## config.mk

```make
export PLATFORM = ihp-sg13g2
export DESIGN_NAME = sump_cmd_assembler
export DESIGN_NICKNAME = d
export VERILOG_FILES = /design/src/rtl/sump_cmd_assembler.sv
export SDC_FILE = /design/constraint.sdc
export NUM_CORES = 1
export LEC_CHECK = 0
export ABC_AREA = 1
export BUFFER_PORTS_ARGS = -buffer_cell sg13g2_buf_2
export CAP_MARGIN = 0
export CELL_PAD_IN_SITES_DETAIL_PLACEMENT = 1
export CELL_PAD_IN_SITES_GLOBAL_PLACEMENT = 1
export CORE_MARGIN = 20
export CORE_UTILIZATION = 44
export DETAILED_ROUTE_END_ITERATION = 6
export PLACE_DENSITY = 0.88
export SLEW_MARGIN = 40
export SYNTH_ARGS = -nofsm -noshare
export SYNTH_HDL_FRONTEND = slang
export SYNTH_SLANG_ARGS = --single-unit
```

## constraint.sdc

```tcl
create_clock -name clock -period 5.5 [get_ports clock]
set_clock_uncertainty 0.2 [all_clocks]
set_input_delay 0 -clock clock [delete_from_list [all_inputs] [get_ports clock]]
set_output_delay 0 -clock clock [all_outputs]
set_load 0.05 [all_outputs]
```

## src/rtl/sump_cmd_assembler.sv

```systemverilog
// Assembles SUMP protocol bytes into commands: 1-byte short commands and
// 5-byte long commands (opcode plus 32-bit little-endian argument).
module sump_cmd_assembler #(
  parameter int TIMEOUT = 100000
) (
  input  logic        clock,
  input  logic        reset,
  input  logic        rx_valid,
  input  logic [7:0]  rx_data,
  output logic [7:0]  opcode,
  output logic [31:0] config_data,
  output logic        execute,
  output logic        cmd_timeout,
  output logic        busy
);

  localparam logic [0:0] IDLE = 1'b0;
  localparam logic [0:0] ARG  = 1'b1;

  localparam logic [31:0] LAST_IDLE = 32'(TIMEOUT - 1);

  logic [0:0]  state;
  logic [1:0]  idx;
  logic [31:0] counter;
  logic [7:0]  opcode_shadow;
  logic [23:0] arg_shadow;

  assign busy = (state == ARG);

  // The final argument byte goes straight to config_data, so the shadow
  // only needs to hold the first three.
  always_ff @(posedge clock) begin
    if (reset) begin
      state         <= IDLE;
      idx           <= 2'd0;
      counter       <= 32'd0;
      opcode_shadow <= 8'h00;
      arg_shadow    <= 24'h0;
      opcode        <= 8'h00;
      config_data   <= 32'h0;
      execute       <= 1'b0;
      cmd_timeout   <= 1'b0;
    end else begin
      execute     <= 1'b0;
      cmd_timeout <= 1'b0;
      case (state)
        IDLE: begin
          if (rx_valid) begin
            if (!rx_data[7]) begin
              execute     <= 1'b1;
              opcode      <= rx_data;
              config_data <= 32'h0;
            end else begin
              opcode_shadow <= rx_data;
              arg_shadow    <= 24'h0;
              idx           <= 2'd0;
              counter       <= 32'd0;
              state         <= ARG;
            end
          end
        end
        ARG: begin
          if (rx_valid) begin
            counter <= 32'd0;
            idx     <= idx + 2'd1;
            case (idx)
              2'd0: arg_shadow[7:0]   <= rx_data;
              2'd1: arg_shadow[15:8]  <= rx_data;
              2'd2: arg_shadow[23:16] <= rx_data;
              default: begin
                state       <= IDLE;
                execute     <= 1'b1;
                opcode      <= opcode_shadow;
                config_data <= {rx_data, arg_shadow};
              end
            endcase
          end else if (counter == LAST_IDLE) begin
            // Abandon the partial command; visible outputs stay as they were.
            state       <= IDLE;
            cmd_timeout <= 1'b1;
            counter     <= 32'd0;
            idx         <= 2'd0;
            arg_shadow  <= 24'h0;
          end else if (counter != 32'hFFFF_FFFF) begin
            counter <= counter + 32'd1;
          end
        end
        default: state <= IDLE;
      endcase
    end
  end

endmodule

```

After elaboration in Yosys (flattened, before gate mapping)
Index checks and enable logic that the tools add are counted.
- register bits after elaboration: 109
- input port bits: 11
- output and inout bits: 43
- add/sub/neg operators: 2
- equal/unequal tests: 14
- mux-type cells: 41
- bitwise operators: 1
- reductions and logical operators: 10
- operator list (cell ; count):
    $mux W32 ; 9
    $pmux W32 S2 ; 2
    $mux W24 ; 4
    $mux W8 ; 7
    $pmux W24 S2 ; 1
    $add A32 B1 Y32 const B ; 1
    $eq A32 B17 Y1 const B ; 1
    $ne A32 B32 Y1 const B ; 1
    $pmux W8 S2 ; 1
    $reduce_and A4 Y1 ; 4
    $ne A3 B2 Y1 const B ; 4
    $mux W1 ; 10
    $ne A2 B2 Y1 const B ; 5
    $reduce_and A3 Y1 ; 3
    $mux W2 ; 4
    $reduce_or A3 Y1 ; 2
    $ne A4 B2 Y1 const B ; 1
    $pmux W1 S2 ; 2
    $pmux W2 S2 ; 1
    $add A2 B1 Y2 const B ; 1
    $eq A2 B1 Y1 const B ; 1
    $eq A2 B2 Y1 const B ; 1
    $logic_not A2 Y1 ; 1
    $not A1 Y1 ; 1

Depth between registers and ports, before layout
Gate-level depths: netlist (run 1).
- depth in word-level cells: 5
- gate-level depth with buffers: 15

Worst setup path before layout (run 1)
No wires, ideal clock.
- kind: register -> register
- from: reg counter[1]
- to: reg counter[5]
- library setup time: 0.128 ns
- arrival: 2.088 ns
- path slack: 3.084 ns
- stages on the path, launching flop included: 16
- path buffers: 1
- path through: dfrbpq_1 > nand2_2 > nor3_2 > nand4_1 > nor3_2 > nand4_1 > nor3_2 > nand4_1 > nor3_2 > nand4_1 > nor3_2 > nand3_1 > nand2_2 > buf_8 > nand2_2 > a21oi_2
- longest elaborated chain between the ends: 5
- elaborated cells between the ends (all ways): 9
- classes of those cells: add/sub: 1; eq/ne: 3; mux: 4; reduce/logical: 1
- RTL lines (what ; RTL line ; RTL):
    start: declaration ; 24 ; logic [31:0] counter;
    start signal: assignment ; 85 ; counter <= counter + 32'd1;
    $add A32 B1 Y32 ; 85 ;
    $mux W32 ; 84 ; end else if (counter != 32'hFFFF_FFFF) begin
    $mux W32 ; 77 ; end else if (counter == LAST_IDLE) begin
    $mux W32 ; 63 ; if (rx_valid) begin
    $pmux W32 S2 ; 46 ; case (state)
Several ways; a longest one is shown, not always the timed one. The select of a mux whose other input is x is not followed.
A chain may end at the register's enable or synchronous reset.

Final worst setup path (run 1)
- from: reg counter[1]
- to: reg counter[14]
The elaborated chain is that of the path after synthesis.

==> flow_summary.ini, run 1 <==
[outcome]
outcome = finished, violations left
violations = fanout limit

[global_routing]
grt_pass1_wl_um = 31600
grt_usage = 0.0757
grt_overflow = 0
grt_max_degree = 17
antenna_found_initial = 0
grt_pass1_vias = 4864

[clocking]
path_clk_slew_ns = 0.03
insertion_delay_ns = 0.30
clkSinkCount = 109
cts_buffers = 17
clockBufferDepth = 2
cts.repair.resized = 0
cts_tree = done
hold_buffers = 10
cts-root-buf = buf_8
cts_setup_buffers = 0
htreeDepth = 4

[logic_synthesis]
synth_xor_area_frac = 0.00147
ys_types = 22
synthTopCellsByCount = dfrbpq_1, inv_1, nand2_1
synthTopCellsByArea = dfrbpq_1, o21ai_1, nand2_1, nand3_1, a21oi_1
synth.largest_area_cell = dfrbpq_1
synthSimpleGateAreaFrac = 0.206
synth_top_area_frac = 0.540
ys_warn_count = 1
synth-seq-cells = 109
muxShareOfSynthArea = 0
synth_area_um2 = 9880
postSynthCellCount = 629
synth-compound-area-share = 0.166
synth_comb_area_leader = simple AND/OR/NAND/NOR gates
ys_seq_area_frac = 0.540
synth_flop_cell = dfrbpq_1
avgSynthCellArea_um2 = 15.7
yosysMostFrequentCell = dfrbpq_1

[route]
drt_iter0_markers = 161
wl_metal2_um = 11700
final_antenna_net_count = 0
num_vias = 4608
metal4RoutedLength_um = 676
wire_per_inst_um = 23.7
vias_per_cell = 5.53
drt_wl_total_um = 19700
drc = 0
first_pass_iters = 4
wl_metal3_um = 7320

[worst_setup_path]
rrSetupSlack_ns = 2.16
cp.required_ns = 5.47
crit_start = counter[1]
rr_worst_depth = 16
cp.arrival_ns = 3.31
worstReg2RegEnd = counter[14]
path_max_fanout = 8
rr_startpoint = counter[1]
end_kind = flip-flop
crit_type = flip-flop to flip-flop
start_kind = flip-flop

[sta]
relSlewSlack = 0.877
setup_tns_ns = 0
rsz0062_at_grt = false
drv_fanout = 1
worst_pin_slew_ns = 0.308
min_period_over_period = 0.607
final.setup.worst_slack_ns = 2.16
fin_crit_ns = 3.34
finalHoldViolCount = 0
setup_violations = 0
drv_slew = 0
timing.fmax_mhz = 300

[pwr]
p_seq_frac = 0.591
power.internal_mw = 1.58
power.switching_mw = 0.318
clkPwrFrac = 0.348
p_comb_frac = 0.060
peakVddDrop_mv = 3.10
cellPowerDensity_nw_per_um2 = 157
p_sw_frac = 0.168
leakage_nw = 558

[die]
core_area_um2 = 21400
die_w_um = 190
die_area_um2 = 36100
taps = 0
initial_utilization = 0.461
placementRows = 38
die_h_um = 190
io_pins = 54

[placement]
hpwl_um = 15300
post-place-ws_ns = 2.24
port_buffers = 53
gp_congestion = 0.483

[layout]
final_nets = 843
area_growth_pct = 22.0
drive_gt1_frac = 0.164
antenna_cells = 0
utilization = 0.562

[job]
drv_cap = 0

[hold_path]
hold_path.startpoint = reset
min_to = cmd_timeout
hp-class = input pin to flip-flop
hold_depth = 3
## kinds of logic (layout without fill, tap and decap cells)
group / Yosys count / in the layout
AOI/OAI and AO/OA: 163 / 163
xor gates and xnor gates: 1 / 1
and+or+nand+nor: 234 / 234
buffers and inverters: 121 / 217
DFF: 109 / 109
other: 1 / 109
## worst max-delay path by stage
stage,end,depth (start not counted)
final,counter[14],16
after detailed placement,counter[0],16
after CTS,counter[0],16
after floorplan,counter[5],15
after global placement,counter[0],16
after global routing,counter[0],16
## sequential cells by signal, summed over array words and instances (netlist names)
signal	cells
config_data	32
counter	32
arg_shadow	24
opcode	8
opcode_shadow	8
idx	2
busy	1
cmd_timeout	1
execute	1
## critical path, stage by stage (launching register included)
cell and delay (ns):
dfrbpq_1 0.21, nand2_2 0.10, nor3_2 0.11, nand4_1 0.24, nor3_2 0.13, nand4_1 0.27
nor3_2 0.19, nand4_1 0.26, nor3_2 0.19, nand4_1 0.25, nor3_2 0.18, nand3_1 0.15
nand2_2 0.13, buf_1 0.17, buf_1 0.26, nand2_2 0.09, a21oi_2 0.07
## metal layers
metal   vias to the layer above  share of wire  GRT usage
Metal1                     2457              -          -
Metal2                     2061           0.59      0.214
Metal3                       90           0.37      0.101
Metal4                        0          0.034    0.00148
Metal5                        -              0          0
## per-stage QoR
stage	std cells	hold WS [ns]	instance area (µm²)	power, mW
after floorplan	737	-0.139	10700	1.21
after global placement	803	0.00703	11100	1.23
after detailed placement	803	0.0113	11100	1.24
after CTS	833	0.0612	12100	1.91
after global routing	833	0.0787	12100	1.95
final	833	0.0844	12100	1.90
## area by class of cell
class                      count  area [µm²]
sequential                   109        5340
clock buffer                  17         749
tie                          109         791
fill                        1479        9390
inverter                      87         474
timing repair buffer         110         985
clock inverter                 3        16.3
multi-input combinational    398        3700
## power by group through the flow
stage / clock network [mW] / logic [mW] / registers (mW)
final: 0.660 / 0.114 / 1.12
after global routing: 0.702 / 0.128 / 1.12
after CTS: 0.672 / 0.113 / 1.12
after detailed placement: 0 / 0.108 / 1.13
after global placement: 0 / 0.103 / 1.13
after floorplan: 0 / 0.0667 / 1.14
## cell usage in the layout (no fill, tap or decap), types with 3 or more instances in the layout
cell,Yosys,final
dlygate4sd3_1,0,10
buf_2,0,53
a21oi_2,30,30
buf_1,24,47
tiehi,1,109
nor3_1,3,3
nand3_1,60,60
nand2b_1,8,8
nand2_2,32,32
a21oi_1,58,58
nand2_1,82,82
nand4_1,9,9
dfrbpq_1,109,109
nor3_2,5,5
buf_16,0,16
nor2_1,31,31
o21ai_1,74,74
inv_1,87,90
Power figures use the tool's default switching activity.
==> run 2: changes to the inputs <==
--- a/config.mk
+++ b/config.mk
@@ -5,7 +5,7 @@
 export SDC_FILE = /design/constraint.sdc
 export NUM_CORES = 1
 export LEC_CHECK = 0
-export ABC_AREA = 1
+export ABC_AREA = 0
 export BUFFER_PORTS_ARGS = -buffer_cell sg13g2_buf_2
 export CAP_MARGIN = 0
 export CELL_PAD_IN_SITES_DETAIL_PLACEMENT = 1
==> constraint.sdc (replaced) <==
create_clock -name clock -period 3.1 [get_ports clock]
set_clock_uncertainty 0.2 [all_clocks]
set_input_delay 0 -clock clock [delete_from_list [all_inputs] [get_ports clock]]
set_output_delay 0 -clock clock [all_outputs]
set_load 0.05 [all_outputs]
==> run 2 against run 1 <==
The flow still finishes with violations (fanout limit); die area shrank 0.46%; clock-buffer cell count is the same; cell count shrank 4.8%; flip-flop and latch count is the same; register-to-register slack lost 1.4 ns; critical path depth shrank 8; sequential power grew 75%; routed wire length grew 6.7%; area after synthesis shrank 0.59%; critical path type unchanged; highest routed layer unchanged.
==> flow_summary.ini, run 2 <==
[outcome]
outcome = finished, violations left
violations = fanout limit

[global_routing]
top_usage_layer = Metal2
antenna_found_initial = 0
grt_usage = 0.0808
grt_pass1_wl_um = 33600
grtUsagemetal4 = 0.00149
grt_max_degree = 17
grt_use_metal3 = 0.118
use_metal2 = 0.215
grt_overflow = 0
grt_pass1_vias = 5024

[clocking]
htreeDepth = 4
path_clk_slew_ns = 0.03
cts_buffers = 17
clockBufferDepth = 2
cts.repair.resized = 0
cts-root-buf = buf_8
cts_tree = done
insertion_delay_ns = 0.30
cts_setup_buffers = 0
hold_buffers = 16
clkSinkCount = 109

[die]
taps = 0
io_pins = 54
die_w_um = 189
placementRows = 38
die_area_um2 = 35900
initial_utilization = 0.458
die_h_um = 189
core_area_um2 = 21400

[logic_synthesis]
synthTopCellsByCount = dfrbpq_1, a21oi_1, nand2_1
ys_warn_count = 1
synth_top_area_frac = 0.543
postSynthCellCount = 601
synth_area_um2 = 9830
synth_flop_cell = dfrbpq_1
ys_seq_area_frac = 0.543
synthTopCellsByArea = dfrbpq_1, a21oi_1, nand2_1, o21ai_1, nand2b_1
ys_types = 33
yosysMostFrequentCell = dfrbpq_1
synth.largest_area_cell = dfrbpq_1
avgSynthCellArea_um2 = 16.4
synth-seq-cells = 109

[sta]
worst_pin_slew_ns = 0.604
drv_fanout = 1
setup_tns_ns = 0
fin_crit_ns = 2.33
setup_violations = 0
finalHoldViolCount = 0
relSlewSlack = 0.759
drv_slew = 0
rsz0062_at_grt = false
timing.fmax_mhz = 430
final.setup.worst_slack_ns = 0.774
min_period_over_period = 0.750

[placement]
gp_congestion = 0.517
port_buffers = 53
post-place-ws_ns = 0.866
place_area_um2 = 10900
hpwl_um = 15900

[worst_setup_path]
slowest_delay_ns = 0.37
critPathTopFamily = simple AND/OR/NAND/NOR gates
start_kind = flip-flop
crit_type = flip-flop to flip-flop
path_max_fanout = 8
rr_worst_depth = 8
end_kind = flip-flop
cp.depth = 8
worst_path_max_delay_cell = nand4_1
cp.required_ns = 3.09
crit_path_cell_trace = nand4_1 -> nor4_2 -> nand4_1 -> a21oi_2 -> buf_1 -> buf_1 -> a21o_1 -> a21o_1
path_buf_inv = 2
cp.arrival_ns = 2.32

[route]
wire_per_inst_um = 26.6
vias_per_cell = 6.02
final_antenna_net_count = 0
drc = 0
wl_metal2_um = 11600
num_vias = 4772
wl_metal3_um = 8820
metal4RoutedLength_um = 676
drt_wl_total_um = 21100
drt_iter0_markers = 197
first_pass_iters = 4

[pwr]
power.total_mw = 3.39
clkPwrFrac = 0.350
power.internal_mw = 2.80
p_seq_frac = 0.578
power.switching_mw = 0.583
cellPowerDensity_nw_per_um2 = 283
p_comb_frac = 0.072
peakVddDrop_mv = 6.08
leakage_nw = 572
p_sw_frac = 0.172

[layout]
drive_gt1_frac = 0.102
antenna_cells = 0
reg_top3 = config_data (32), counter (32), arg_shadow (24)
final_nets = 803
fin_area_um2 = 12000
mostFrequentLayoutCells = dfrbpq_1, tiehi, a21oi_1
area_growth_pct = 21.7

[job]
drv_cap = 0

[hold_path]
hold_depth = 2
hp-class = flip-flop to flip-flop
run 2: cell count changes in the layout (fill, tap and decap cells not counted), moves of 11 or more:
cell      change
a21oi_1      +18
a21oi_2      -25
inv_1        -51
nand2b_1     +29
nand2_2      -31
nand2_1      -17
a22oi_1      +30
nand3_1      -37
nor2b_1      +11
o21ai_1      -30
and2_1       +20
run 2: cells by family after synthesis:
logic type	share of synthesized area
AO/OA/AOI/OAI	0.158
XOR/XNOR	0.00148
buffers and inverters	0.0668
flip-flops	0.543
other	0.000739
AND/OR/NAND/NOR	0.230
run 2: final timing paths:
kind                                startpoint        endpoint  slack (ns)
worst max-delay path                counter[7]     counter[25]        0.77
worst min-delay path            arg_shadow[13]  arg_shadow[13]         0.1
worst max register to register      counter[7]     counter[25]        0.77
worst min register to register  arg_shadow[13]  arg_shadow[13]         0.1
run 2: power groups by stage:
stage          Clock, mW  Sequential, mW  Combinational [mW]
2_1_floorplan          0            1.99               0.148
3_3_place_gp           0            1.97               0.213
3_5_place_dp           0            1.98               0.223
4_1_cts             1.20            1.96               0.238
5_1_grt             1.25            1.96               0.269
6_report            1.19            1.96               0.243
run 2: layout make-up:
| cell class | instances | area [µm²] |
|---|---|---|
| Clock buffer | 17 | 749 |
| Clock inverter | 3 | 16.3 |
| Fill cell | 1455 | 9480 |
| Inverter | 36 | 196 |
| Multi-Input combinational cell | 408 | 3820 |
| Sequential cell | 109 | 5340 |
| Tie cell | 109 | 791 |
| Timing Repair Buffer | 111 | 1050 |
run 2: per-stage QoR:
step | utilization | hold WS (ns) | std cells
2_1_floorplan | - | -0.0942 | 709
3_3_place_gp | 0.510 | 0.00524 | 757
3_5_place_dp | 0.510 | 0.0162 | 757
4_1_cts | 0.558 | 0.0699 | 793
5_1_grt | 0.558 | 0.0989 | 793
6_report | 0.558 | 0.0998 | 793
run 2: tightest hold or removal path, cell delays in order (launching register included):
cell and delay, ns:
dfrbpq_1 0.18, nand2_1 0.04, a21oi_1 0.05
run 2: layer usage:
metal,vias up,part of all wire
Metal3,123,0.42
Metal5,-,0
Metal4,0,0.032
Metal1,2431,-
Metal2,2218,0.55
==> run 3: changes to the inputs <==
--- a/config.mk
+++ b/config.mk
@@ -11,9 +11,9 @@
 export CELL_PAD_IN_SITES_DETAIL_PLACEMENT = 1
 export CELL_PAD_IN_SITES_GLOBAL_PLACEMENT = 1
 export CORE_MARGIN = 20
-export CORE_UTILIZATION = 44
+export CORE_UTILIZATION = 43
 export DETAILED_ROUTE_END_ITERATION = 6
-export PLACE_DENSITY = 0.88
+export PLACE_DENSITY = 0.89
 export SLEW_MARGIN = 40
 export SYNTH_ARGS = -nofsm -noshare
 export SYNTH_HDL_FRONTEND = slang
==> constraint.sdc (replaced) <==
create_clock -name clock -period 1.9 [get_ports clock]
set_clock_uncertainty 0.2 [all_clocks]
set_input_delay 0 -clock clock [delete_from_list [all_inputs] [get_ports clock]]
set_output_delay 0 -clock clock [all_outputs]
set_load 0.05 [all_outputs]
==> run 3 against run 2 <==
Cell count is 2.0% higher; highest routed layer unchanged; largest power group unchanged; core utilization fell by 1.4 points; routed wire length grew 6.0%; sequential share of layout area down 0.44 points; hold slack lost 0.044 ns; critical endpoint is now counter[30]; final area is 0.99% higher; the flow still finishes with violations (fanout limit); worst setup slack worse by 0.69 ns; clock-buffer cell count unchanged; via count rose by 1.8%; fmax up 28%; global-route usage is 0.29 points higher; non-clock buffer count up 16.
==> flow_summary.ini, run 3 (synthesis gave the netlist of run 2 again) <==
[outcome]
outcome = finished, violations left
violations = fanout limit

[worst_setup_path]
cp.arrival_ns = 1.79
cp.required_ns = 1.88
rr_startpoint = counter[9]
path_buf_inv = 3
worstReg2RegEnd = counter[30]
rrSetupSlack_ns = 0.09
start_kind = flip-flop
crit_type = flip-flop to flip-flop
slowest_delay_ns = 0.26
worst_path_max_delay_cell = dfrbpq_1
end_kind = flip-flop
cpMostUsedCell = buf_1
critPathTopFamily = simple AND/OR/NAND/NOR gates
crit_path_cell_trace = nand4_1 -> buf_2 -> buf_1 -> or4_1 -> nor4_2 -> buf_1 -> nand3_1 -> a21oi_1 -> a21oi_2
path_max_fanout = 6
rr_worst_depth = 9

[sta]
min_period_over_period = 0.953
finalHoldViolCount = 0
drv_slew = 0
drv_fanout = 1
setup_violations = 0
relSlewSlack = 0.802
fin_hold_ws_ns = 0.0558
timing.fmax_mhz = 552
final.setup.worst_slack_ns = 0.0886
worst_pin_slew_ns = 0.498
fin_crit_ns = 1.81

[die]
io_pins = 54
die_h_um = 191
core_area_um2 = 22200
placementRows = 39
initial_utilization = 0.442
die_w_um = 191
die_area_um2 = 36500
taps = 0

[pwr]
leakage_nw = 609
power.internal_mw = 4.58
clkPwrFrac = 0.347
cellPowerDensity_nw_per_um2 = 457
power.total_mw = 5.52
p_seq_frac = 0.579
peakVddDrop_mv = 16.7
power.switching_mw = 0.944
p_comb_frac = 0.074
p_sw_frac = 0.171

[route]
vias_per_cell = 6.01
num_vias = 4860
metal4RoutedLength_um = 817
drt_wl_total_um = 22300
wl_metal2_um = 12800
wl_metal3_um = 8710
drc = 0
drt_iter0_markers = 296
wire_per_inst_um = 27.6
first_pass_iters = 4
final_antenna_net_count = 0

[placement]
place_area_um2 = 11100
port_buffers = 53
hpwl_um = 16100
post-place-ws_ns = -0.0178
gp_congestion = 0.496

[global_routing]
grt_pass1_wl_um = 35100
antenna_found_initial = 0
grt_usage = 0.0837
grt_pass1_vias = 5044
grt_overflow = 0
grt_max_degree = 17

[layout]
final_nets = 819
drive_gt1_frac = 0.112
fillerInstances = 1520
area_growth_pct = 22.9
fin_area_um2 = 12100
mostFrequentLayoutCells = dfrbpq_1, tiehi, a21oi_1
reg_top3 = config_data (32), counter (32), arg_shadow (24)
antenna_cells = 0

[hold_path]
min_to = counter[1]
hold_path.startpoint = reset
hold_depth = 3
hp-class = input pin to flip-flop

[clocking]
cts_buffers = 17
clkSinkCount = 109
cts-root-buf = buf_8
path_clk_slew_ns = 0.03
htreeDepth = 4
insertion_delay_ns = 0.30
cts_tree = done
clockBufferDepth = 2

[job]
drv_cap = 0
[run 3: changes by cell type in the layout (fill, tap and decap cells not counted)]
cell,change
buf_1,+14
buf_2,+6
dlygate4sd3_1,-6
nor4_1,-2
nor4_2,+2
buf_4,+1
buf_8,+1
[run 3: power by group through the flow]
stage / Combinational, mW / Clock, mW / Sequential, mW
after floorplan: 0.242 / 0 / 3.25
after global placement: 0.361 / 0 / 3.22
after detailed placement: 0.375 / 0 / 3.22
after CTS: 0.394 / 1.94 / 3.19
after global routing: 0.446 / 2.03 / 3.20
final: 0.408 / 1.92 / 3.20
[run 3: cell type report]
class                      count  area, µm²  area share
sequential                   109       5340       0.442
multi-input combinational    408       3840       0.318
timing repair buffer         127       1140      0.0946
tie                          109        791      0.0655
clock buffer                  17        749      0.0620
inverter                      36        196      0.0162
clock inverter                 3       16.3     0.00135
[run 3: per-stage QoR]
step / std cells / utilization / TNS [ns]
after global placement: 773 / 0.499 / 0
after global routing: 809 / 0.544 / -0.0207
final: 809 / 0.544 / 0
after CTS: 804 / 0.541 / 0
after floorplan: 709 / - / 0
after detailed placement: 773 / 0.499 / -0.0235
[run 3: worst min-delay path, cell delays in order]
cell           delay, ns
dlygate4sd3_1       0.34
buf_2               0.12
a21oi_1             0.05
[run 3: timing repair]
item	in CTS	in global routing
gates resized for setup	0	2
setup endpoints to repair	4	11
pin swaps	1	2
hold buffers	10	0
setup buffers	1	5
cloned	0	0
hold endpoints to repair	75	0
[run 3: worst max-delay path by stage]
stage,startpoint,to,depth (start not counted)
floorplan,busy,counter[20],8
global placement,counter[7],counter[25],7
detailed placement,counter[7],counter[25],7
CTS,counter[7],counter[25],7
global route,counter[14],arg_shadow[16],9
finish,counter[9],counter[30],9
[run 3: routing by layer]
layer   global-route usage  vias up  share of wire
Metal1                   -     2460              -
Metal2               0.229     2289           0.57
Metal3               0.117      111           0.39
Metal4             0.00259        0          0.037
Metal5                   0        -              0
